`config.mk`:
```
export PLATFORM = ihp-sg13g2
export DESIGN_NAME = game_countdown_timer
export DESIGN_NICKNAME = d
export VERILOG_FILES = /design/src/rtl/game_countdown_timer.sv
export SDC_FILE = /design/constraint.sdc
export NUM_CORES = 1
export LEC_CHECK = 0
export ABC_CLOCK_PERIOD_IN_PS = 1950
export BUFFER_PORTS_ARGS = -buffer_cell sg13g2_buf_2
export CAP_MARGIN = 20
export CORE_MARGIN = 22
export CORE_UTILIZATION = 55
export CTS_BUF_LIST = sg13g2_buf_16
export CTS_CLUSTER_DIAMETER = 150
export DETAILED_ROUTE_END_ITERATION = 7
export PLACE_DENSITY_LB_ADDON = 0.2
export SLEW_MARGIN = 20
export SYNTH_ARGS = -nofsm -noshare
export SYNTH_HDL_FRONTEND = slang
export SYNTH_SLANG_ARGS = --single-unit
```
`constraint.sdc`:
```
create_clock -name clk -period 1.95 [get_ports clk]
set_input_delay 0.2925 -clock clk [delete_from_list [all_inputs] [get_ports clk]]
set_output_delay 0.2925 -clock clk [all_outputs]
set_load 0.005 [all_outputs]
```
`src/rtl/game_countdown_timer.sv`:
```
`default_nettype none
// game_countdown_timer: whole-second match clock with pause, bonus time,
// low-time flag and a game-over pulse for the on-screen timer display.
module game_countdown_timer #(
  parameter int TICK_DIV   = 25_000_000,
  parameter int START_TIME = 120,
  parameter int BONUS_TIME = 10,
  parameter int MAX_TIME   = 199,
  parameter int LOW_THRESH = 10
) (
  input  logic       clk,
  input  logic       reset,
  input  logic       start_btn,
  input  logic       pause_btn,
  input  logic       bonus,
  output logic [7:0] time_value,
  output logic       playing_reg,
  output logic       game_over,
  output logic       time_low,
  output logic       sec_tick
);

  localparam int            PW         = (TICK_DIV > 1) ? $clog2(TICK_DIV) : 1;
  localparam logic [PW-1:0] PRESC_LAST = PW'(TICK_DIV - 1);
  localparam logic [PW-1:0] PRESC_ONE  = PW'(1);
  localparam logic [7:0]    START_V8   = 8'(START_TIME);
  localparam logic [8:0]    BONUS_V    = 9'(BONUS_TIME);
  localparam logic [8:0]    MAX_V      = 9'(MAX_TIME);
  localparam logic [7:0]    MAX_V8     = 8'(MAX_TIME);
  localparam logic [8:0]    LOW_V      = 9'(LOW_THRESH);
  localparam logic          START_LOW  = (START_TIME > 0) && (START_TIME <= LOW_THRESH);

  typedef enum logic [1:0] {
    IDLE  = 2'd0,
    RUN   = 2'd1,
    PAUSE = 2'd2,
    OVER  = 2'd3
  } state_t;

  state_t        state;
  logic [PW-1:0] presc;
  logic          start_q;
  logic          pause_q;

  logic          start_rise;
  logic          pause_rise;
  logic          tick;
  logic          expire;
  logic          run_low;
  logic [8:0]    base;
  logic [8:0]    bonus_sum;
  logic [7:0]    bonus_sat;
  logic [7:0]    run_next;

  assign start_rise = start_btn & ~start_q;
  assign pause_rise = pause_btn & ~pause_q;
  assign tick       = (state == RUN) && (presc == PRESC_LAST);

  // A tick and a bonus in the same cycle combine; the 9-bit sum avoids wrap before saturation.
  assign base       = {1'b0, time_value} - {8'd0, tick};
  assign bonus_sum  = base + BONUS_V;
  assign bonus_sat  = (bonus_sum > MAX_V) ? MAX_V8 : bonus_sum[7:0];
  assign run_next   = bonus ? bonus_sat : base[7:0];
  assign expire     = tick && !bonus && (time_value == 8'd1);
  assign run_low    = (run_next != 8'd0) && ({1'b0, run_next} <= LOW_V);

  always_ff @(posedge clk) begin
    if (reset) begin
      state       <= IDLE;
      time_value  <= '0;
      playing_reg <= 1'b0;
      game_over   <= 1'b0;
      time_low    <= 1'b0;
      sec_tick    <= 1'b0;
      presc       <= '0;
      start_q     <= 1'b0;
      pause_q     <= 1'b0;
    end else begin
      start_q   <= start_btn;
      pause_q   <= pause_btn;
      game_over <= 1'b0;
      sec_tick  <= tick;

      case (state)
        IDLE: begin
          presc <= '0;
          if (start_rise) begin
            state       <= RUN;
            time_value  <= START_V8;
            playing_reg <= 1'b1;
            time_low    <= START_LOW;
          end else begin
            time_value  <= '0;
            playing_reg <= 1'b0;
            time_low    <= 1'b0;
          end
        end

        RUN: begin
          // The pause-rise cycle does not advance the prescaler, so the held
          // count is exactly the progress made into the current second.
          if (tick) begin
            presc <= '0;
          end else if (!pause_rise) begin
            presc <= presc + PRESC_ONE;
          end

          if (expire) begin
            state       <= OVER;
            time_value  <= '0;
            playing_reg <= 1'b0;
            time_low    <= 1'b0;
            game_over   <= 1'b1;
          end else begin
            state       <= pause_rise ? PAUSE : RUN;
            time_value  <= run_next;
            playing_reg <= 1'b1;
            time_low    <= run_low;
          end
        end

        PAUSE: begin
          playing_reg <= 1'b1;
          if (pause_rise) begin
            state <= RUN;
          end
        end

        OVER: begin
          presc       <= '0;
          time_value  <= '0;
          playing_reg <= 1'b0;
          time_low    <= 1'b0;
          if (start_rise) begin
            state <= IDLE;
          end
        end

        default: begin
          state <= IDLE;
        end
      endcase
    end
  end

endmodule
`default_nettype wire

```
==> results of run 1 <==
==> Yosys cell counts <==
cell / instances
buf_4: 3
and4_1: 2
nand3_1: 11
mux2_1: 8
a22oi_1: 10
xor2_1: 8
nor3_1: 12
nand2_1: 21
nor2_1: 36
nor4_2: 5
a21o_1: 6
nor2_2: 3
nand2b_1: 14
or2_1: 5
nor2b_1: 10
or3_1: 4
o21ai_1: 23
a21oi_1: 33
or4_1: 1
and2_1: 10
a221oi_1: 4
inv_1: 14
nand4_1: 17
and3_1: 6
tiehi: 1
xnor2_1: 2
dfrbpq_1: 41
nor4_1: 3
buf_1: 17
nor3_2: 1
nand3b_1: 5
buf_2: 2
==> layer usage <==
| layer | vias up | global-route usage (%) | routed length [um] |
|---|---|---|---|
| Metal1 | 1337 | - | - |
| Metal3 | 94 | 10.2 | 3930 |
| Metal2 | 1150 | 19.0 | 5110 |
| Metal5 | - | 0 | 31 |
| Metal4 | 2 | 0.170 | 557 |
==> metrics by stage <==
stage	worst slack (ns)	util, %	hold slack, ns	total power, W	instance area [um^2]
2_1_floorplan	0.387	-	0.275	0.00130	5190
4_1_cts	0.120	67.9	0.281	0.00231	5800
3_5_place_dp	0.142	62.7	0.292	0.00134	5350
3_3_place_gp	0.215	62.7	0.292	0.00134	5350
5_1_grt	0.0116	68.1	0.282	0.00236	5820
6_report	0.133	68.1	0.292	0.00230	5820
==> layout by cell type, fill, tap and decap left out, types with 6 or more instances in the layout <==
master / instances
dfrbpq_1: 41
tiehi: 41
nor2_1: 36
a21oi_1: 33
buf_1: 27
o21ai_1: 23
nand2_1: 21
inv_1: 21
nand4_1: 17
buf_2: 16
nand2b_1: 14
nor3_1: 12
nand3_1: 11
and2_1: 10
a22oi_1: 10
nor2b_1: 9
buf_16: 9
mux2_1: 8
xor2_1: 8
and3_1: 6
a21o_1: 6
==> worst max path at each step <==
| stage | start | end | slack (ns) | cells after the start |
|---|---|---|---|---|
| after floorplan | state[1]$_SDFFE_PP0P_ | presc[13]$_SDFFE_PP0P_ | 0.39 | 11 |
| after global placement | presc[19]$_SDFFE_PP0P_ | time_value[4]$_SDFFE_PP0P_ | 0.22 | 9 |
| after detailed placement | presc[19]$_SDFFE_PP0P_ | time_value[4]$_SDFFE_PP0P_ | 0.14 | 9 |
| after CTS | presc[19]$_SDFFE_PP0P_ | time_value[4]$_SDFFE_PP0P_ | 0.12 | 9 |
| after global routing | presc[19]$_SDFFE_PP0P_ | time_low$_SDFFE_PP0P_ | 0.01 | 9 |
| final | presc[19]$_SDFFE_PP0P_ | time_low$_SDFFE_PP0P_ | 0.13 | 9 |
==> logic make-up (layout without fill, tap and decap cells) <==
family	Yosys count	in the layout	share of synthesized area, %
DFF	41	41	41.0
buffers and inverters	36	74	5.33
and+or+nand+nor	166	166	32.3
AOI/OAI and AO/OA	76	76	15.3
muxes	8	8	2.96
other	1	41	0.148
xor gates and xnor gates	10	10	2.96
==> area by class of cell <==
type                    instances  share of cell area, %
clock buffers                   9                   7.02
clock inverters                 7                  0.655
inverters                      14                   1.31
multi-input cells             260                   45.2
flip-flops and latches         41                   34.5
tie cells                      41                   5.12
repair buffers                 44                   6.12
==> power by group through the flow <==
stage | Clock (W) | Combinational (W) | Sequential [W]
floorplan | 0 | 0.000120 | 0.00118
CTS | 0.000976 | 0.000161 | 0.00117
finish | 0.000967 | 0.000163 | 0.00117
global route | 0.00101 | 0.000180 | 0.00118
global placement | 0 | 0.000158 | 0.00118
detailed placement | 0 | 0.000159 | 0.00118
==> timing repair <==
item,CTS,global route
gates resized for setup,0,1
setup buffers,0,1
setup endpoints to repair,0,3
==> worst reg2reg max path: cells and delay by family (launching register included) <==
family	cells	stage delay, ns
compound gates	2	0.22
buf+inv	1	0.20
flops	1	0.22
simple gates	6	1.05
==> impl_metrics.ini, run 1 <==
[power]
cellPowerDensity_nw_per_um2 = 396
comb_power_share_pct = 7.1
power_leakage_nw = 197
seqPwrFrac_pct = 50.9
p_sw_share_pct = 17.5
pwr-share-clk_pct = 42.0
power.switching_w = 0.000403
ir_drop_mv = 3.49
intPower_w = 0.00190

[clock_tree]
clockBufferDepth = 2
insertion_delay_ns = 0.16
path_clk_slew_ns = 0.02
cts-root-buf = buf_16
cts_tree = done
cts_made_buffers = 9
cts_num_sinks = 41
hold_buffers = 0
h-tree-depth = 3

[synth]
synth.cell_area_um2 = 4900
syn_area_per_cell_um2 = 14.5
synth_top_area_share_pct = 41.0
seq_area_frac_synth_pct = 41.0
ys_types = 32
ys_top_cells_by_area = dfrbpq_1 41%, a21oi_1 6.1%, nor2_1 5.3%
ys_ff_latch = 41
synth_warnings = 1
yosys.area.top_type = dfrbpq_1
syn_inst = 338

[sta]
slew_viol_final = 0
hold_viol = 0
fin_crit_sh_pct = 93.2
slew_headroom_pct = 88.4
setup_violations = 0
fin_crit_ns = 1.82
worst_pin_slew_ns = 0.291
clock_skew_ns = 0.00334
fin_tns_setup_ns = 0
fmax_ghz = 0.550
rsz0062_at_grt = false
drv_fanout = 0

[worst_setup_path]
max_stage_delay_ns = 0.30
r2r.worst_path.cells = 9
r2r_end = time_low$_SDFFE_PP0P_
crit_family = simple AND/OR/NAND/NOR gates
cp.arrival_ns = 1.85
path_buf_inv = 1
worstPathRequired_ns = 1.98
worstSetupStartpointType = flip-flop
critical_path.cell_chain = nand3_1 -> nor4_2 -> nand4_1 -> buf_1 -> nor4_2 -> nand2_1 -> a21oi_1 -> nand4_1 -> o21ai_1
r2r-start = presc[19]$_SDFFE_PP0P_
crit_type = reg -> reg
reg2reg_slack_ns = 0.13
crit_fanout = 7
critPathCaptureType = flip-flop
cp_slowest_cell = nor4_2

[global_route]
antenna_found_initial = 0
gr-total-overflow = 0
grt_max_degree = 9
grt_pass1_wl_mm = 15.5
first_global_vias = 2537
grt_use_total_pct = 7.05

[min_path]
hp-start = start_btn
hold_end = start_q$_SDFF_PP0_
whs_path_depth = 2
worstHoldPathType = in -> reg

[place]
routabilityCongestion = 0.502
dp_cells = 399
dp_hpwl_mm = 7.29
io_buffers = 16

[floorplanning]
taps = 0
die_y_um = 138
fp.dieArea_um2 = 19200
ioPinCount = 17
chipWidth_um = 138
core_um2 = 8530
start_util_pct = 57.5
row_count = 24

[cells_and_area]
synthToLayoutAreaGrowth_pct = 18.6
top_regs = presc x25, time_value x8, state x2
n_fill_cell = 425
final_nets = 416
seq_area_um2 = 2010
largest_reg_flops = 25
num_antenna_cells = 0
multi_input_comb_area_um2 = 2630
final_layout_size_suffix_gt1_share_pct = 8.65
finalNonFillerCells = 416
top_register = presc

[route]
drt-initial-drc-count = 165
routed_via_density = 6.21
antenna_left = 0
firstDrtPassIters = 4
drc_errors = 0
drt_wl_total_mm = 9.63
wire_per_inst_um = 23.1
vias = 2583

[job]
drv_cap = 0

[status]
status = complete, no violations
Power figures use the tool's default switching activity.
==> run 2, diff against run 1 <==
--- a/config.mk
+++ b/config.mk
@@ -5,6 +5,7 @@
 export SDC_FILE = /design/constraint.sdc
 export NUM_CORES = 1
 export LEC_CHECK = 0
+export ABC_AREA = 1
 export ABC_CLOCK_PERIOD_IN_PS = 1950
 export BUFFER_PORTS_ARGS = -buffer_cell sg13g2_buf_2
 export CAP_MARGIN = 20
==> run 2 against run 1 <==
  * Core utilization grew 6.9 points
  * Critical path depth grew 9
  * The run now ends with negative setup slack unresolved
  * Sequential share of layout area shrank 0.31 points
  * Cell count grew 10%
  * Clock-buffer cell count is the same
  * Cell area grew 1.3%
  * Combinational power grew 17%
  * Total power grew 1.5%
  * Synthesized cell count shrank 0.30%
  * Sequential power is essentially flat
  * Worst setup slack lost 0.21 ns
==> impl_metrics.ini, run 2 <==
[status]
status = finished, violations left
failed_checks = negative setup slack

[floorplanning]
core_um2 = 7850
ioPinCount = 17
row_count = 23
fp.dieArea_um2 = 18100
chipWidth_um = 135
die_y_um = 135
start_util_pct = 57.6
taps = 0

[sta]
fmax_ghz = 0.492
worst_pin_slew_ns = 0.471
setup_violations = 7
fin_crit_ns = 2.03
clock_skew_ns = 0.00317
slew_viol_final = 0
drv_fanout = 0
hold_viol = 0
worst_slack_ns = -0.0811
rsz0062_at_grt = true
whs_ns = 0.291
slew_headroom_pct = 81.2
fin_crit_sh_pct = 104

[synth]
synth.cell_area_um2 = 4520
synth_top_area_share_pct = 44.5
yosys.area.top_type = dfrbpq_1
synth_ff_type = dfrbpq_1
ys_top_cells_by_area = dfrbpq_1 44%, nand2_1 9.3%, nor2_1 6.1%
ys_types = 29
synth_warnings = 1
syn_area_per_cell_um2 = 13.4
syn_inst = 337
synth_common_cells = 58 x nand2_1, 45 x inv_1, 41 x dfrbpq_1
ys_ff_latch = 41
yosysMostFrequentCell = nand2_1
seq_area_frac_synth_pct = 44.5

[clock_tree]
hold_buffers = 0
path_clk_slew_ns = 0.02
cts_tree = done
h-tree-depth = 3
clockBufferDepth = 2
insertion_delay_ns = 0.16
cts-root-buf = buf_16
cts_num_sinks = 41
cts_made_buffers = 9

[job]
drv_cap = 0

[power]
ir_drop_mv = 4.48
finalPower_w = 0.00234
cellPowerDensity_nw_per_um2 = 397
power_leakage_nw = 155

[worst_setup_path]
worstPathRequired_ns = 1.99
worstSetupStartpointType = flip-flop
critPathCaptureType = flip-flop
crit_type = reg -> reg
r2r.worst_path.cells = 18
crit_fanout = 6
cp.arrival_ns = 2.07

[global_route]
grt_use_total_pct = 6.86
gr-total-overflow = 0
grt.busiest_layer = Metal2
grt_max_degree = 9
grt_pass1_wl_mm = 14.0
gr-usage-metal2_pct = 18.2
grt_use_metal3_pct = 10.2
use_metal4_pct = 0.106
antenna_found_initial = 0
first_global_vias = 2443

[route]
firstDrtPassIters = 4
routed_via_density = 5.64
drc_errors = 0
drt_wl_total_mm = 9.21
antenna_left = 0
wire_per_inst_um = 20.1
vias = 2585
drt-initial-drc-count = 177

[cells_and_area]
finalNonFillerCells = 458
top_register = presc
mostFrequentLayoutCell = buf_1
design_area_um2 = 5890
multi_input_comb_area_um2 = 2280
num_antenna_cells = 0
layout_common_cells = 49 x buf_1, 45 x nand2_1, 43 x inv_1
largest_reg_flops = 25
final_layout_size_suffix_gt1_share_pct = 21.2
top_regs = presc x25, time_value x8, state x2
final_util_pct = 75.1
final_nets = 458
seq_area_um2 = 2020
synthToLayoutAreaGrowth_pct = 30.4
n_fill_cell = 364

[place]
routabilityCongestion = 0.464
io_buffers = 16
placed_area_um2 = 5100
dp_hpwl_mm = 6.45
dp_cells = 416

[min_path]
whs_path_depth = 3
worstHoldPathType = in -> reg
-- run 2: cell families after synthesis --
group                     share of synthesized area (%)
AOI/OAI and AO/OA                                  11.5
xor gates and xnor gates                           1.61
buffers and inverters                              7.23
DFF                                                44.5
other                                             0.161
and+or+nand+nor                                    35.0
-- run 2: critical path: stages, from the launching register on --
cell and delay, ns:
dfrbpq_1 0.20, nand2_1 0.10, nor2_2 0.09, nand2_2 0.07, nor2_2 0.07, nand4_1 0.17, nor2_2 0.17, buf_1 0.12
nand2b_1 0.09, nand3_1 0.11, nand3_1 0.08, nand4_1 0.16, nand2_1 0.08, nand2_2 0.07, nand2_2 0.04, nand3_1 0.10
nor2_2 0.07, nand3_1 0.10, nand2_1 0.04
-- run 2: area by class of cell --
class,instances,share of cell area (%)
clock buffer,9,6.93
clock inverter,7,0.647
inverter,49,4.93
multi-input combinational,241,38.8
sequential,41,34.2
tie,41,5.05
timing repair buffer,70,9.46
-- run 2: power by group --
| part | switching [W] | internal [W] | total (W) |
|---|---|---|---|
| Combinational | 0.000127 | 0.0000641 | 0.000191 |
| Clock | 0.000280 | 0.000680 | 0.000960 |
| Sequential | 0.0000132 | 0.00117 | 0.00119 |
-- run 2: path summary, 6_finish.rpt --
path / slack, ns / startpoint / endpoint
max reg2reg: -0.08 / presc[13]$_SDFFE_PP0P_ / time_low$_SDFFE_PP0P_
min: 0.29 / pause_btn / pause_q$_SDFF_PP0_
max: -0.08 / presc[13]$_SDFFE_PP0P_ / time_low$_SDFFE_PP0P_
min reg2reg: 0.30 / presc[2]$_SDFFE_PP0P_ / presc[2]$_SDFFE_PP0P_
-- run 2: metal layers --
metal | part of all wire, % | routed length (um) | up-vias
Metal1 | - | - | 1349
Metal2 | 53 | 4830 | 1136
Metal3 | 41 | 3760 | 100
Metal4 | 6.6 | 611 | 0
Metal5 | 0 | 0 | -
-- run 2: timing repair --
action	CTS	global route
resized for setup	9	36
setup buffers	6	20
endpoints found under the setup margin	7	21
pin swaps	11	14
-- run 2: stage by stage --
step | setup slack, ns | setup TNS [ns]
floorplan | 0.0476 | 0
global placement | -0.0494 | -0.0494
detailed placement | -0.127 | -0.167
CTS | -0.000608 | -0.000608
global route | -0.272 | -2.00
finish | -0.0811 | -0.141
==> run 3, diff against run 2 <==
--- a/config.mk
+++ b/config.mk
@@ -19,3 +19,4 @@
 export SYNTH_ARGS = -nofsm -noshare
 export SYNTH_HDL_FRONTEND = slang
 export SYNTH_SLANG_ARGS = --single-unit
+export TNS_END_PERCENT = 30
==> run 3 against run 2 <==
  * The flow still finishes with violations (negative setup slack)
  * Hold slack gained 0.0011 ns
  * Sequential power about the same
  * Total power hardly changed
  * Clock skew fell by 0.0018 ns
  * Via count decreased by 0.62%
  * Register-to-register slack hardly changed
  * First-iteration DRC count fell by 20%
  * Global-route usage did not move
  * Clock power hardly changed
  * Sequential share of layout area increased by 0.25 points
  * Die area stayed put
==> impl_metrics.ini, run 3 (synthesized netlist as in run 2, its figures left out) <==
[floorplanning]
core_um2 = 7850
die_y_um = 135
taps = 0
row_count = 23
start_util_pct = 57.6
chipWidth_um = 135
ioPinCount = 17
fp.dieArea_um2 = 18100

[sta]
worst_pin_slew_ns = 0.450
worst_slack_ns = -0.0735
fmax_ghz = 0.494
rsz0062_at_grt = true
slew_headroom_pct = 82.1
fin_crit_sh_pct = 104
fin_crit_ns = 2.02
setup_violations = 4
slew_viol_final = 0
clock_skew_ns = 0.00136
drv_fanout = 0
hold_viol = 0

[global_route]
grt_pass1_wl_mm = 14.0
grt_use_total_pct = 6.86
grt_max_degree = 9
gr-total-overflow = 0
antenna_found_initial = 0
first_global_vias = 2443

[clock_tree]
insertion_delay_ns = 0.16
cts_num_sinks = 41
hold_buffers = 0
clockBufferDepth = 2
cts_tree = done
cts_made_buffers = 9
cts-root-buf = buf_16
path_clk_slew_ns = 0.02
h-tree-depth = 3

[cells_and_area]
mostFrequentLayoutCell = nand2_1
top_regs = presc x25, time_value x8, state x2
final_nets = 455
final_layout_size_suffix_gt1_share_pct = 20.2
top_register = presc
num_antenna_cells = 0
largest_reg_flops = 25
layout_common_cells = 48 x nand2_1, 46 x buf_1, 44 x inv_1
synthToLayoutAreaGrowth_pct = 29.4

[route]
drt-initial-drc-count = 141
route.metal3.wl_mm = 3.73
drt_wl_total_mm = 9.02
wire_per_inst_um = 19.8
drc_errors = 0
firstDrtPassIters = 4
vias = 2569
wl_metal4_um = 460
routed_via_density = 5.65
antenna_left = 0
wl_metal2_mm = 4.84

[job]
drv_cap = 0

[power]
ir_drop_mv = 4.57
power_leakage_nw = 156
finalPower_w = 0.00234
cellPowerDensity_nw_per_um2 = 400

[worst_setup_path]
crit_fanout = 6
cp.arrival_ns = 2.06
cp_slowest_cell = nand4_1
crit_type = reg -> reg
r2r-start = presc[1]$_SDFFE_PP0P_
worstPathRequired_ns = 1.99
critical_path.cell_chain = nand2_2 -> nor2_2 -> nand2_2 -> nor2_2 -> nand4_1 -> nor2_2 -> buf_1 -> nand2b_1 -> nand3_1 -> nand3_1 -> nand4_1 -> nand2_1 -> nand2_2 -> nand2_2 -> nand3_1 -> nor2_2 -> nand3_1 -> nand2_1
critPathCaptureType = flip-flop
crit_family = simple AND/OR/NAND/NOR gates
max_stage_delay_ns = 0.20
worstSetupStartpointType = flip-flop
path_buf_inv = 1
critPathLaunch = presc[1]$_SDFFE_PP0P_

[min_path]
hp-start = pause_btn
worstHoldPathType = in -> reg

[place]
pre_cts_slack_ns = -0.127
dp_hpwl_mm = 6.45
io_buffers = 16
routabilityCongestion = 0.464

[status]
status = finished, violations left
failed_checks = negative setup slack
[run 3: cell types whose count changed in the layout (fill, tap and decap cells not counted), sizes merged]
cell	delta
buf	-3
[run 3: through the flow]
stage / TNS, ns / instances / hold slack (ns) / util, % / instance area, um^2
final: -0.101 / 455 / 0.292 / 74.5 / 5850
after global routing: -1.88 / 455 / 0.291 / 74.5 / 5850
after CTS: -0.000608 / 438 / 0.284 / 71.7 / 5630
after detailed placement: -0.167 / 416 / 0.295 / 65.1 / 5100
after global placement: -0.0494 / 416 / 0.283 / 65.1 / 5100
after floorplan: 0 / 377 / 0.270 / - / 4810
[run 3: per-layer routing]
| layer | global-route usage [%] | share of wire (%) | up-vias |
|---|---|---|---|
| Metal4 | 0.106 | 5.1 | 0 |
| Metal5 | 0 | 0 | - |
| Metal1 | - | - | 1343 |
| Metal2 | 18.2 | 54 | 1142 |
| Metal3 | 10.2 | 41 | 84 |
[run 3: what timing repair did]
action                                  in CTS  in global routing
setup buffers                                6                 17
pin swaps                                   11                 12
endpoints found under the hold margin        0                  0
endpoints found under the setup margin       7                 21
gates resized for setup                      9                 30
gates cloned                                 0                  0
[run 3: path summary, 6_finish.rpt]
check                          endpoint  slack (ns)  depth (start not counted)
setup / recovery  time_low$_SDFFE_PP0P_       -0.07                         18
hold / removal       pause_q$_SDFF_PP0_        0.29                          3
setup reg to reg  time_low$_SDFFE_PP0P_       -0.07                         18
hold reg to reg   time_low$_SDFFE_PP0P_        0.30                          2
[run 3: layout make-up]
cell class	instances	area, um^2
multi-input cells	241	2270
fillers	368	2000
clock buffers	9	408
tie cells	41	298
flip-flops and latches	41	2020
inverters	49	288
clock inverters	7	38.1
repair buffers	67	530
[run 3: power breakdown]
part	total, W	switching (W)	internal (W)
registers	0.00119	0.0000130	0.00117
logic	0.000190	0.000126	0.0000631
clock network	0.000963	0.000283	0.000680
total	0.00234	0.000422	0.00192
[run 3: worst reg2reg max path: stages, from the launching register on]
cell and delay [ns]:
dfrbpq_2 0.19, nand2_2 0.07, nor2_2 0.08, nand2_2 0.06, nor2_2 0.10, nand4_1 0.20
nor2_2 0.17, buf_1 0.12, nand2b_1 0.08, nand3_1 0.11, nand3_1 0.08, nand4_1 0.15
nand2_1 0.08, nand2_2 0.07, nand2_2 0.04, nand3_1 0.10, nor2_2 0.07, nand3_1 0.10
nand2_1 0.04
